===== src/rtl/rf_pkg.sv =====
// Shared register-file constants and types for the writeback path.
package rf_pkg;

    localparam int unsigned RF_AW    = 5;
    localparam int unsigned RF_DW    = 32;
    localparam int unsigned RF_DEPTH = 32;

    localparam logic [RF_AW-1:0] RF_ZERO_ADDR = 5'd0;

    typedef logic [RF_AW-1:0] rf_addr_t;
    typedef logic [RF_DW-1:0] rf_data_t;

endpackage


===== src/rtl/rr_arbiter.sv =====
// Round-robin grant over NREQ requesters; the priority pointer moves past the
// most recent winner whenever a grant is taken.
module rr_arbiter #(
    parameter int unsigned NREQ = 3
) (
    input  logic            clk,
    input  logic            rst_n,
    input  logic [NREQ-1:0] req,
    input  logic            en,
    input  logic            advance,
    output logic [NREQ-1:0] grant
);

    localparam int unsigned PW = (NREQ > 1) ? $clog2(NREQ) : 1;

    logic [PW-1:0] r_ptr;
    logic [PW-1:0] w_gnt_idx;
    logic          w_found;

    // Scan from r_ptr upward with wrap; first asserted request wins.
    always_comb begin
        grant     = '0;
        w_gnt_idx = '0;
        w_found   = 1'b0;
        if (en) begin
            for (int k = 0; k < int'(NREQ); k++) begin
                for (int i = 0; i < int'(NREQ); i++) begin
                    if (!w_found && req[i] &&
                        ((int'(r_ptr) + k) % int'(NREQ) == i)) begin
                        grant[i]  = 1'b1;
                        w_gnt_idx = PW'(i);
                        w_found   = 1'b1;
                    end
                end
            end
        end
    end

    always_ff @(posedge clk) begin
        if (!rst_n) begin
            r_ptr <= '0;
        end else if (advance) begin
            r_ptr <= (w_gnt_idx == PW'(NREQ - 1)) ? '0 : w_gnt_idx + PW'(1);
        end
    end

endmodule


===== src/rtl/regfile_wb_arbiter.sv =====
// Arbitrates NREQ writeback sources onto the single register-file write port,
// with a registered output stage and x0 write suppression.
// Optional conflict counter enabled by defining RF_WB_PERF_EN.
module regfile_wb_arbiter
    import rf_pkg::*;
#(
    parameter int unsigned NREQ = 3,
    parameter int unsigned AW   = RF_AW,
    parameter int unsigned DW   = RF_DW
) (
    input  logic               clk,
    input  logic               rst_n,
    input  logic               hold,
    input  logic [NREQ-1:0]    req_valid,
    output logic [NREQ-1:0]    req_ready,
    input  logic [NREQ*AW-1:0] req_addr,
    input  logic [NREQ*DW-1:0] req_data,
    output logic               rf_en,
    output logic [AW-1:0]      rf_wa,
    output logic [DW-1:0]      rf_wd,
    output logic               wb_busy
`ifdef RF_WB_PERF_EN
    ,
    output logic [15:0]        conflict_cnt
`endif
);

    logic [NREQ-1:0] w_grant;
    logic            w_arb_en;
    logic            w_xfer;
    logic [AW-1:0]   w_sel_addr;
    logic [DW-1:0]   w_sel_data;

    logic            r_rf_en;
    logic [AW-1:0]   r_rf_wa;
    logic [DW-1:0]   r_rf_wd;

    // Grants are suppressed both while stalled and throughout the reset cycle.
    assign w_arb_en = rst_n & ~hold;
    assign w_xfer   = |w_grant;

    rr_arbiter #(
        .NREQ (NREQ)
    ) u_arb (
        .clk     (clk),
        .rst_n   (rst_n),
        .req     (req_valid),
        .en      (w_arb_en),
        .advance (w_xfer),
        .grant   (w_grant)
    );

    assign req_ready = w_grant;

    always_comb begin
        w_sel_addr = '0;
        w_sel_data = '0;
        for (int i = 0; i < int'(NREQ); i++) begin
            if (w_grant[i]) begin
                w_sel_addr = req_addr[i*AW +: AW];
                w_sel_data = req_data[i*DW +: DW];
            end
        end
    end

    // A write to x0 still handshakes but never raises the register-file enable.
    always_ff @(posedge clk) begin
        if (!rst_n) begin
            r_rf_en <= 1'b0;
            r_rf_wa <= '0;
            r_rf_wd <= '0;
        end else if (w_xfer) begin
            r_rf_en <= (w_sel_addr != AW'(RF_ZERO_ADDR));
            r_rf_wa <= w_sel_addr;
            r_rf_wd <= w_sel_data;
        end else begin
            r_rf_en <= 1'b0;
        end
    end

    assign rf_en   = r_rf_en;
    assign rf_wa   = r_rf_wa;
    assign rf_wd   = r_rf_wd;
    assign wb_busy = (|req_valid) | r_rf_en;

`ifdef RF_WB_PERF_EN
    localparam int unsigned CNT_W = 16;

    logic [CNT_W-1:0] r_conflict_cnt;
    logic             w_conflict;

    assign w_conflict = ~hold && ($countones(req_valid) >= 2);

    // Saturating count of cycles with more than one contender.
    always_ff @(posedge clk) begin
        if (!rst_n) begin
            r_conflict_cnt <= '0;
        end else if (w_conflict && (r_conflict_cnt != '1)) begin
            r_conflict_cnt <= r_conflict_cnt + CNT_W'(1);
        end
    end

    assign conflict_cnt = r_conflict_cnt;
`endif

endmodule

===== config.mk =====
export PLATFORM = ihp-sg13g2
export DESIGN_NAME = regfile_wb_arbiter
export DESIGN_NICKNAME = d
export VERILOG_FILES = /design/src/rtl/rf_pkg.sv /design/src/rtl/rr_arbiter.sv /design/src/rtl/regfile_wb_arbiter.sv
export SDC_FILE = /design/constraint.sdc
export NUM_CORES = 1
export LEC_CHECK = 0
export BUFFER_PORTS_ARGS = -buffer_cell sg13g2_buf_2
export CAP_MARGIN = 20
export CORE_UTILIZATION = 46
export DETAILED_ROUTE_END_ITERATION = 6
export GPL_TIMING_DRIVEN = 0
export PLACE_DENSITY = 0.82
export REMOVE_ABC_BUFFERS = 1
export SETUP_SLACK_MARGIN = 0.5
export SLEW_MARGIN = 40
export SYNTH_ARGS = -nofsm -noshare
export SYNTH_HDL_FRONTEND = slang
export SYNTH_SLANG_ARGS = --single-unit
export TNS_END_PERCENT = 1

===== constraint.sdc =====
create_clock -name clk -period 1.4 [get_ports clk]
set_input_delay 0.07 -clock clk [delete_from_list [all_inputs] [get_ports clk]]
set_output_delay 0.07 -clock clk [all_outputs]
set_load 0.05 [all_outputs]

* After elaboration in Yosys (flattened, before gate mapping)
Cells that the tools add are included. W data, S select, Z words.
Word-level totals: output and inout bits 42, flip-flop bits (word level) 40, logic and storage cells 93, input port bits 117
Cells by class: mux-type cells 41, divide/modulo/power cells 3, $add $sub $neg 3, eq/ne operators 7, reductions and logical operators 32, bitwise operators 3
Operators by type and width (count):
- $eq A32 B2 Y1 const B | 3
- $eq A32 B3 Y1 const B | 3
- $logic_not A32 Y1 | 3
- $mux W32 | 3
- $mod A32 B3 Y32 const B | 2
- $mod A3 B3 Y32 const B | 1
- $mux W1 | 25
- $mux W2 | 9
- $logic_and A1 B1 Y1 | 17
- $mux W5 | 3
- $logic_not A1 Y1 | 8
- $reduce_or A3 Y1 | 2
- $reduce_bool A5 Y1 | 1
- $add A2 B1 Y3 const B | 1
- $add A2 B2 Y3 const B | 1
- $mux W3 | 1
- $add A2 B1 Y2 const B | 1
- $eq A2 B2 Y1 const B | 1
- $reduce_and A2 Y1 | 1
- $and A1 B1 Y1 | 1
- $not A1 Y1 | 1
- $or A1 B1 Y1 | 1

* Depth between registers and ports, before layout
Gate-level depths: netlist of run 1.
word-level depth 49, mapped depth 9, gate-level depth less buffers 6

* Hierarchy
Synthesis of run 1 repeated with hierarchy kept, for this count alone.
Second synthesis, totals: cell total of the unflattened synthesis 291, area, all modules 4680.8 um^2
Modules (own cells, without submodules):
- regfile_wb_arbiter | times used 1, sequential area each 1861.6 um^2, area an instance 4377.8 um^2, cells an instance 266
- rr_arbiter | times used 1, sequential area each 98.0 um^2, area an instance 303.0 um^2, cells an instance 25

* Worst setup path before layout of run 1
OpenSTA, ideal clock, no wires.
path type register to register, start point register u_arb.r_ptr[0], end point register r_rf_wd[10] (netlist: rf_wd[10]), slack 0.148 ns, clock period less this slack 1.252 ns, cell stages (with the launch flop) 9, arrival 1.126 ns, library setup time 0.126 ns, cell sequence dfrbpq_1 -> nor2b_1 -> o21ai_1 -> a21o_1 -> buf_2 -> inv_4 -> buf_1 -> a221oi_1 -> a21oi_1
Between the ends: longest elaborated chain between the ends 46, elaborated cells between the ends (all ways) 68
Ends and longest elaborated chain:
- from (decl) | RTL line rr_arbiter.sv:16 | logic [PW-1:0] r_ptr;
- from (signal assigned) | RTL line rr_arbiter.sv:43 | r_ptr <= (w_gnt_idx == PW'(NREQ - 1)) ? '0 : w_gnt_idx + PW'(1);
- parallel branches: the longest is 43 deep, another holds $mod A32 B3 Y32
- $mux W1 * | RTL line rr_arbiter.sv:28 | if (!w_found && req[i] &&
- $mux W3 * | RTL line rr_arbiter.sv:25 | if (en) begin
- named net req_ready[2] | RTL line regfile_wb_arbiter.sv:15 | output logic [NREQ-1:0] req_ready,
- $reduce_or A3 Y1 or $mux W32 (tied branches) | RTL line regfile_wb_arbiter.sv:40, regfile_wb_arbiter.sv:59
- to (signal assigned) | RTL line regfile_wb_arbiter.sv:75 | r_rf_wd <= w_sel_data;
- to (decl) | RTL line regfile_wb_arbiter.sv:36 | logic [DW-1:0] r_rf_wd;
Mark *: on every way through the listed nets, which the timed path passes. The select of a mux whose other input is x is not followed. A chain may end at the register's enable or synchronous reset.

* Worst setup path in the final report of run 1
start point register u_arb.r_ptr[0], end point register r_rf_en (netlist: rf_en)
Between the ends: longest elaborated chain between the ends 47, elaborated cells between the ends (all ways) 70
Ends and longest elaborated chain:
- parallel branches: the longest is 44 deep, another holds $mod A32 B3 Y32
- $mux W3 * | RTL line rr_arbiter.sv:25
- $mux W5 or $reduce_or A3 Y1 (tied branches) | RTL line regfile_wb_arbiter.sv:59, regfile_wb_arbiter.sv:40
- $reduce_bool A5 Y1 or $reduce_and A2 Y1 (tied branches)
- to (signal assigned) | RTL line regfile_wb_arbiter.sv:73 | r_rf_en <= (w_sel_addr != AW'(RF_ZERO_ADDR));
- to (decl) | RTL line regfile_wb_arbiter.sv:34 | logic r_rf_en;
Mark *: on every way between the ends. The select of a mux whose other input is x is not followed.

==> results.txt, run 1 <==
----------------------------------------------------
[Run status]
  Run status ... finished with violations
  Violations in the final reports ... negative setup slack

[Clock tree]
  H-tree depth ... 3
  Number of buffers added by the clock tree synthesis step ... 9
  Root buffer selected by CTS ... sg13g2_buf_4
  Clock Tree Buf Depth ... 2
  Clock latency reported for the late side of the worst-skew pair ... 0.23 ns
  Clock tree from TritonCTS ... built
  Total number of clock tree sinks ... 40
  CTS clk-pin slew, worst paths ... 0.04 ns
  Total of hold buffers inserted after clock tree synthesis ... 0

[Pwr]
  Leakage power ... around 0.19 uW
  Design Power ... approximately 2800 uW
  Part of the power in registers ... 60.3%
  Combinational fraction of design power ... about 22%
  Part of the power in the clock network ... 18.0%
  Peak supply drop ... 0.00409 V
  Internal cell power ... around 2200 uW
  Net switching fraction of the power ... around 22%
  Psw ... between 600 and 700 uW
  Pwr dens ... 399 mW/mm^2

[STA]
  Final Worst Setup Slack ... -0.258 ns
  Total of endpoints with negative setup slack in the final report ... 20
  Pins over their fanout limit ... 0
  Unrepaired setup endpoints after global routing ... yes
  Number of max-slew violations in the final report ... 0
  Worst slew pin tran ... 0.217 ns
  Relative slew slack ... 91.3%
  Worst hold-check slack ... slightly below 0.06 ns
  Max Clock Skew ... 0.00447 ns
  Highest attainable clock frequency ... a little over 600 MHz
  Period utilisation layout ... 118%
  Period minus WS final ... ~1.7 ns
  Total Neg Setup Slack ... -2.58 ns
  Number of hold violations in the final report ... 0

[Synthesis]
  Compound-Gate Fraction of Synth Area ... 23.7%
  Fraction of the mapped netlist area in simple logic gates ... 24.3%
  Flip-flop and latch count after synthesis ... 40
  Post-synth design cell area ... 0.00441 mm^2
  Multiplexer area fraction after synthesis ... 0%
  Fraction of synthesized cell area in xor and xnor cells ... 0%
  Number of instances in the synthesized netlist ... between 200 and 300
  Most area-consuming cells after synthesis ... sg13g2_dfrbpq_1, sg13g2_a221oi_1, sg13g2_and2_1
  Fraction of post-synthesis cell area in the top cell type by area ... 44.4%
  Cell accounting for the most synthesized area ... sg13g2_dfrbpq_1
  Mean area per synthesized cell ... about 16 um^2
  Sequential-to-total area share from yosys stat ... 44.4%
  Largest family of logic cells by synthesized area ... simple AND/OR/NAND/NOR gates
  Distinct cells, synth ... 29
  Syn. warnings ... 1

[Die]
  Overall die area ... roughly 0.018 mm^2
  Initial standard-cell utilization of the core ... between 40% and 50%
  Placeable core area ... 0.00921 mm^2
  Vertical extent of the die ... roughly 130 um
  IO Pins ... between 150 and 200
  Site row count ... 25
  Number of well taps ... 0
  Die width ... around 130 um

[Worst setup path]
  Critical path launch point type ... register
  WP data required ... 1.49 ns
  Critical Setup Path Class ... register to register
  Category of the worst setup path capture point ... register
  Largest fanout of any net on the critical path ... 4
  Arrival time at the worst endpoint ... 1.75 ns

[Worst hold path]
  Worst Hold Class ... input port to register

[Final layout]
  Ratio of cells with drive above 1 in the final layout ... between 40% and 50%
  Nets ... 637
  Layout-stage area growth over the synthesis result ... 57.6%
  Count of inserted antenna diode cells ... 0

[Placed design]
  Final RePlAce weighted congestion ... approximately 0.56
  Sum of net half-perimeters after detailed placement ... 11000 um
  Port Buffer Count ... approximately 160

[Drt]
  Remaining antenna violation count after routing ... 0
  Via count normalized by instance count ... between 5 and 6
  Router iterations before antenna repair ... 4
  Wire length reported by the detailed router ... between 10000 and 15000 um
  Initial DRC Count ... 246
  Number of remaining DRC errors ... 0
  Total number of vias ... ~3000
  WL/cell ... approximately 28 um

[Global route]
  Number of antenna violations at the first check in global routing ... 0
  All-Layer GR Usage ... approximately 10%
  Pin count of the biggest net entering global routing ... 9
  Number of global-route vias before repair ... between 3000 and 4000
  Total overflow reported by the global router ... 0
  Global-route wire length before repair ... slightly above 20000 um

[Run]
  Max-cap viol count ... 0

----------------------------------------------------
## sequential cells by signal (all words and copies together), names as in the netlist
name and flops:
u_arb.r_ptr 2, rf_en 1, rf_wd 32, rf_wa 5
## cell type report
| cell class | count | area (um^2) |
|---|---|---|
| flip-flops and latches | 40 | 1960 |
| multi-input cells | 200 | 2120 |
| inverters | 5 | 45.4 |
| fillers | 434 | 2260 |
| repair buffers | 224 | 2400 |
| clock buffers | 9 | 131 |
| tie cells | 40 | 290 |
## worst max-delay path: stages (launching register included)
cell and delay, ns:
sg13g2_dfrbpq_2 0.21, sg13g2_nor2b_2 0.10, sg13g2_o21ai_1 0.14, sg13g2_buf_1 0.10, sg13g2_buf_1 0.07, sg13g2_buf_1 0.06
sg13g2_buf_1 0.06, sg13g2_buf_1 0.06, sg13g2_buf_1 0.07, sg13g2_buf_1 0.07, sg13g2_buf_1 0.07, sg13g2_buf_1 0.06
sg13g2_buf_1 0.06, sg13g2_buf_1 0.07, sg13g2_a21o_1 0.11, sg13g2_and3_1 0.13, sg13g2_nand4_1 0.10
## synth_stat cells
master and instances:
sg13g2_nand3_1 24, sg13g2_a221oi_1 53, sg13g2_nor4_1 1, sg13g2_buf_8 1, sg13g2_buf_4 6, sg13g2_inv_4 1, sg13g2_or3_1 2, sg13g2_dfrbpq_1 40
sg13g2_nand2b_1 2, sg13g2_o21ai_1 3, sg13g2_inv_1 3, sg13g2_tiehi 1, sg13g2_nand3b_1 1, sg13g2_or2_1 2, sg13g2_nand2_1 2, sg13g2_nor2_1 16
sg13g2_buf_2 8, sg13g2_and3_1 1, sg13g2_nor2b_2 1, sg13g2_and4_1 2, sg13g2_inv_2 1, sg13g2_a21oi_1 22, sg13g2_nand4_1 1, sg13g2_and2_1 38
sg13g2_nor2b_1 24, sg13g2_buf_1 15, sg13g2_a21o_1 2, sg13g2_nor2_2 1, sg13g2_a22oi_1 2
## kinds of logic (layout without fill, tap and decap cells)
family	count (synthesis)	in the layout
and+or+nand+nor	118	118
other	1	40
DFF	40	40
buffers and inverters	35	238
AOI/OAI and AO/OA	82	82
## power groups by stage
stage / Combinational (uW) / Clock (uW) / Sequential, uW
2_1_floorplan: 173 / 0 / 1810
3_3_place_gp: 510 / 0 / 1680
3_5_place_dp: 524 / 0 / 1690
4_1_cts: 562 / 508 / 1670
5_1_grt: 641 / 556 / 1670
6_report: 601 / 499 / 1670
## worst paths after layout
kind	startpoint	end	slack, ns	cells past startpoint
worst min-delay path	rst_n	u_arb.r_ptr[1]$_SDFFE_PN0P_	0.06	3
worst max register to register	u_arb.r_ptr[0]$_SDFFE_PN0P_	rf_en$_SDFF_PN0_	-0.26	16
worst min register to register	rf_wd[23]$_SDFFE_PN0P_	rf_wd[23]$_SDFFE_PN0P_	0.34	2
worst max-delay path	u_arb.r_ptr[0]$_SDFFE_PN0P_	rf_en$_SDFF_PN0_	-0.26	16
## routing by layer
metal	up-vias	part of all wire (%)	wire length [um]	track usage (%)
Metal2	1333	56	8070	28.1
Metal1	1512	-	-	-
Metal5	-	0	0	0
Metal3	115	38	5500	14.5
Metal4	0	5.7	815	0.534
## cell usage in the layout (no fill, tap or decap), types with 3 or more instances in the layout
cell	count
sg13g2_a21oi_1	22
sg13g2_a221oi_1	53
sg13g2_and2_1	38
sg13g2_buf_1	29
sg13g2_buf_2	165
sg13g2_buf_4	16
sg13g2_buf_8	21
sg13g2_dfrbpq_1	38
sg13g2_inv_1	3
sg13g2_nand3_1	24
sg13g2_nor2_1	16
sg13g2_nor2b_1	23
sg13g2_o21ai_1	3
sg13g2_tiehi	40
## metrics by stage
stage	worst slack [ns]	std cells	utilization (%)	area, um^2
floorplan	-2.24	285	-	4400
global placement	-3.17	443	63.3	5830
detailed placement	-0.504	491	67.1	6180
CTS	-0.0846	517	72.5	6670
global route	-0.371	518	75.5	6950
finish	-0.258	518	75.5	6950
## what timing repair did
item,in CTS,in global routing
pin swaps,9,31
resized for setup,50,42
setup endpoints to repair,43,43
setup buffers,17,1
No activity file was read; power rests on OpenSTA's default activity.
==> run 2, diff against run 1 <==
--- a/config.mk
+++ b/config.mk
@@ -7,12 +7,12 @@
 export LEC_CHECK = 0
 export BUFFER_PORTS_ARGS = -buffer_cell sg13g2_buf_2
 export CAP_MARGIN = 20
+export CORE_ASPECT_RATIO = 1.1
 export CORE_UTILIZATION = 46
 export DETAILED_ROUTE_END_ITERATION = 6
 export GPL_TIMING_DRIVEN = 0
 export PLACE_DENSITY = 0.82
 export REMOVE_ABC_BUFFERS = 1
-export SETUP_SLACK_MARGIN = 0.5
 export SLEW_MARGIN = 40
 export SYNTH_ARGS = -nofsm -noshare
 export SYNTH_HDL_FRONTEND = slang
==> constraint.sdc (replaced) <==
create_clock -name clk -period 1.4 [get_ports clk]
set_input_delay 0 -clock clk [delete_from_list [all_inputs] [get_ports clk]]
set_output_delay 0 -clock clk [all_outputs]
set_load 0.05 [all_outputs]
==> run 2 against run 1 <==
The run still ends with negative setup slack unresolved. Worst hold slack got worse by 0.046 ns. Clock power down 1%. Largest power group unchanged. Die area is essentially flat. Critical path depth is 5 lower. Wire length decreased by 0.63%. Largest cell class unchanged. Global-route usage grew 0.22 points. Highest routed layer unchanged. Count of clock-buffer cells in the layout unchanged. First-iteration DRC count increased by 23%.
==> results.txt, run 2 (synthesis gave the netlist of run 1 again) <==
----------------------------------------------------
[Pwr]
  Peak supply drop ... 0.00344 V (-16%)
  Pwr dens ... 401 mW/mm^2 (+0.72%)
  Leakage power ... 0.191 uW (-1.8%)
  Design Power ... 2760 uW (-0.41%)

[Drt]
  Remaining antenna violation count after routing ... 0 (unchanged)
  Wire length reported by the detailed router ... 14300 um (-0.63%)
  Total number of vias ... 2933 (-0.91%)
  WL/cell ... 27.3 um (-1.8%)
  Initial DRC Count ... 302 (+23%)
  Via count normalized by instance count ... 5.60 (-2.0%)
  Number of remaining DRC errors ... 0 (unchanged)
  Router iterations before antenna repair ... 4 (unchanged)

[Worst setup path]
  Crit-path slowest cell ... sg13g2_dfrbpq_2
  Largest fanout of any net on the critical path ... 7 (+3)
  Arrival time at the worst endpoint ... 1.48 ns (-0.27 ns)
  Delay of the slowest cell on the worst path ... 0.21 ns (about the same)
  Critical Setup Path Class ... register to register
  Category of the worst setup path capture point ... register
  WP data required ... 1.48 ns (about the same)
  Critical path launch point type ... register
  Crit path cell chain ... nor2b_2 > o21ai_1 > nand3_1 > buf_2 > buf_8 > inv_8 > buf_16 > or3_1 > buf_8 > buf_2 > a221oi_1

[Final layout]
  Layout-stage area growth over the synthesis result ... 55.8%
  Nets ... 643 (+0.94%)
  Most common cell after layout, fill and taps aside ... sg13g2_buf_2
  Final standard cell count with taps included and fillers excluded ... 524 (+1.2%)
  Most frequent cells in the layout ... sg13g2_buf_2, sg13g2_a221oi_1, sg13g2_tiehi
  Ratio of cells with drive above 1 in the final layout ... 38.9% (-2.0 points)
  Final non-filler cell area ... 0.00687 mm^2 (-1.1%)
  FILL cells ... 431 (-0.69%)
  Flip-flop count of the largest register after layout ... 32 (unchanged)
  Count of inserted antenna diode cells ... 0 (unchanged)

[Clock tree]
  Number of buffers added by the clock tree synthesis step ... 9 (unchanged)
  Total number of clock tree sinks ... 40 (unchanged)
  H-tree depth ... 3 (unchanged)
  CTS clk-pin slew, worst paths ... 0.04 ns (about the same)
  Clock Tree Buf Depth ... 2 (unchanged)
  Clock latency reported for the late side of the worst-skew pair ... 0.22 ns (about the same)
  Root buffer selected by CTS ... sg13g2_buf_4
  Clock tree from TritonCTS ... built

[Die]
  Overall die area ... 0.0177 mm^2 (about the same)
  Placeable core area ... 0.00910 mm^2 (-1.1%)
  Number of well taps ... 0 (unchanged)
  Vertical extent of the die ... 138 um (+3.6%)
  Die width ... 128 um (-3.4%)
  Site row count ... 26 (+4.0%)
  Initial standard-cell utilization of the core ... 48.4% (+0.54 points)
  IO Pins ... 159 (unchanged)

[Placed design]
  Placed instance area ... 0.00615 mm^2 (-0.47%)
  Port Buffer Count ... 158 (unchanged)
  Sum of net half-perimeters after detailed placement ... 11300 um (+3.2%)
  Dpl cells ... 487 (-0.81%)
  Final RePlAce weighted congestion ... 0.595 (+7.1%)

[Global route]
  All-Layer GR Usage ... 10.6% (+0.22 points)
  Pin count of the biggest net entering global routing ... 9 (unchanged)
  Global-route wire length before repair ... 20700 um (+1.5%)
  Total overflow reported by the global router ... 0 (unchanged)
  Number of antenna violations at the first check in global routing ... 0 (unchanged)
  Number of global-route vias before repair ... 2975 (-1.4%)

[STA]
  Max Clock Skew ... 0.00874 ns (+0.00428 ns)
  Number of hold violations in the final report ... 0 (unchanged)
  Final Worst Setup Slack ... -0.00327 ns (+0.255 ns)
  Relative slew slack ... 91.0% (-0.33 points)
  Total of endpoints with negative setup slack in the final report ... 2 (-90%)
  Period utilisation layout ... 100% (-18 points)
  Worst slew pin tran ... 0.225 ns (+0.00822 ns)
  Number of max-slew violations in the final report ... 0 (unchanged)
  Total Neg Setup Slack ... -0.00559 ns (+2.58 ns)
  Highest attainable clock frequency ... 713 MHz (+18%)
  Period minus WS final ... 1.40 ns (-0.255 ns)
  Unrepaired setup endpoints after global routing ... yes
  Pins over their fanout limit ... 0 (unchanged)

[Run status]
  Violations in the final reports ... negative setup slack
  Run status ... finished with violations

[Run]
  Max-cap viol count ... 0 (unchanged)

[Worst hold path]
  Worst Hold Class ... input port to register

----------------------------------------------------
[run 2: where the power goes]
group | internal [uW] | switching [uW]
logic | 264 | 331
registers | 1650 | 25.1
clock network | 236 | 257
total | 2150 | 613
[run 2: area by class of cell]
cell class / instances / area (um^2) / share of cell area, %
Timing Repair Buffer: 230 / 2310 / 33.7
Multi-Input combinational cell: 200 / 2120 / 30.9
Sequential cell: 40 / 1960 / 28.6
Tie cell: 40 / 290 / 4.22
Clock buffer: 9 / 131 / 1.90
Inverter: 5 / 52.6 / 0.766
[run 2: repair_timing]
action | in CTS | in global routing
hold buffers | 1 | 5
endpoints found under the hold margin | 1 | 4
setup buffers | 14 | 19
gates resized for setup | 45 | 21
pin swaps | 7 | 10
setup endpoints to repair | 43 | 40
[run 2: routing by layer]
metal / up-vias / GRT usage [%] / wire length [um]
Metal2: 1295 / 28.0 / 7650
Metal3: 112 / 15.3 / 5880
Metal1: 1526 / - / -
Metal4: 0 / 0.103 / 763
Metal5: - / 0 / 0
[run 2: critical path: cells and delay by family, from the launching register on]
family	cells	cell delay, ns
buf+inv	6	0.47
simple gates	3	0.35
compound gates	2	0.23
flops	1	0.21
[run 2: through the flow]
step | util [%] | setup WS, ns | hold WS, ns
after global routing | 75.5 | -0.0894 | 0.000431
after floorplan | - | -2.24 | 0.109
after detailed placement | 67.6 | -0.748 | 0.215
after CTS | 71.5 | -0.0320 | 0.000598
after global placement | 64.1 | -3.16 | 0.203
final | 75.5 | -0.00327 | 0.0126
[run 2: final timing paths]
check                           slack (ns)                         from                     endpoint  cells past startpoint
worst min register to register        0.34  u_arb.r_ptr[1]$_SDFFE_PN0P_  u_arb.r_ptr[1]$_SDFFE_PN0P_                      2
worst max-delay path                -0.003  u_arb.r_ptr[0]$_SDFFE_PN0P_       rf_wd[25]$_SDFFE_PN0P_                     11
worst max register to register      -0.003  u_arb.r_ptr[0]$_SDFFE_PN0P_       rf_wd[25]$_SDFFE_PN0P_                     11
worst min-delay path                  0.01                 req_data[70]        rf_wd[6]$_SDFFE_PN0P_                      3
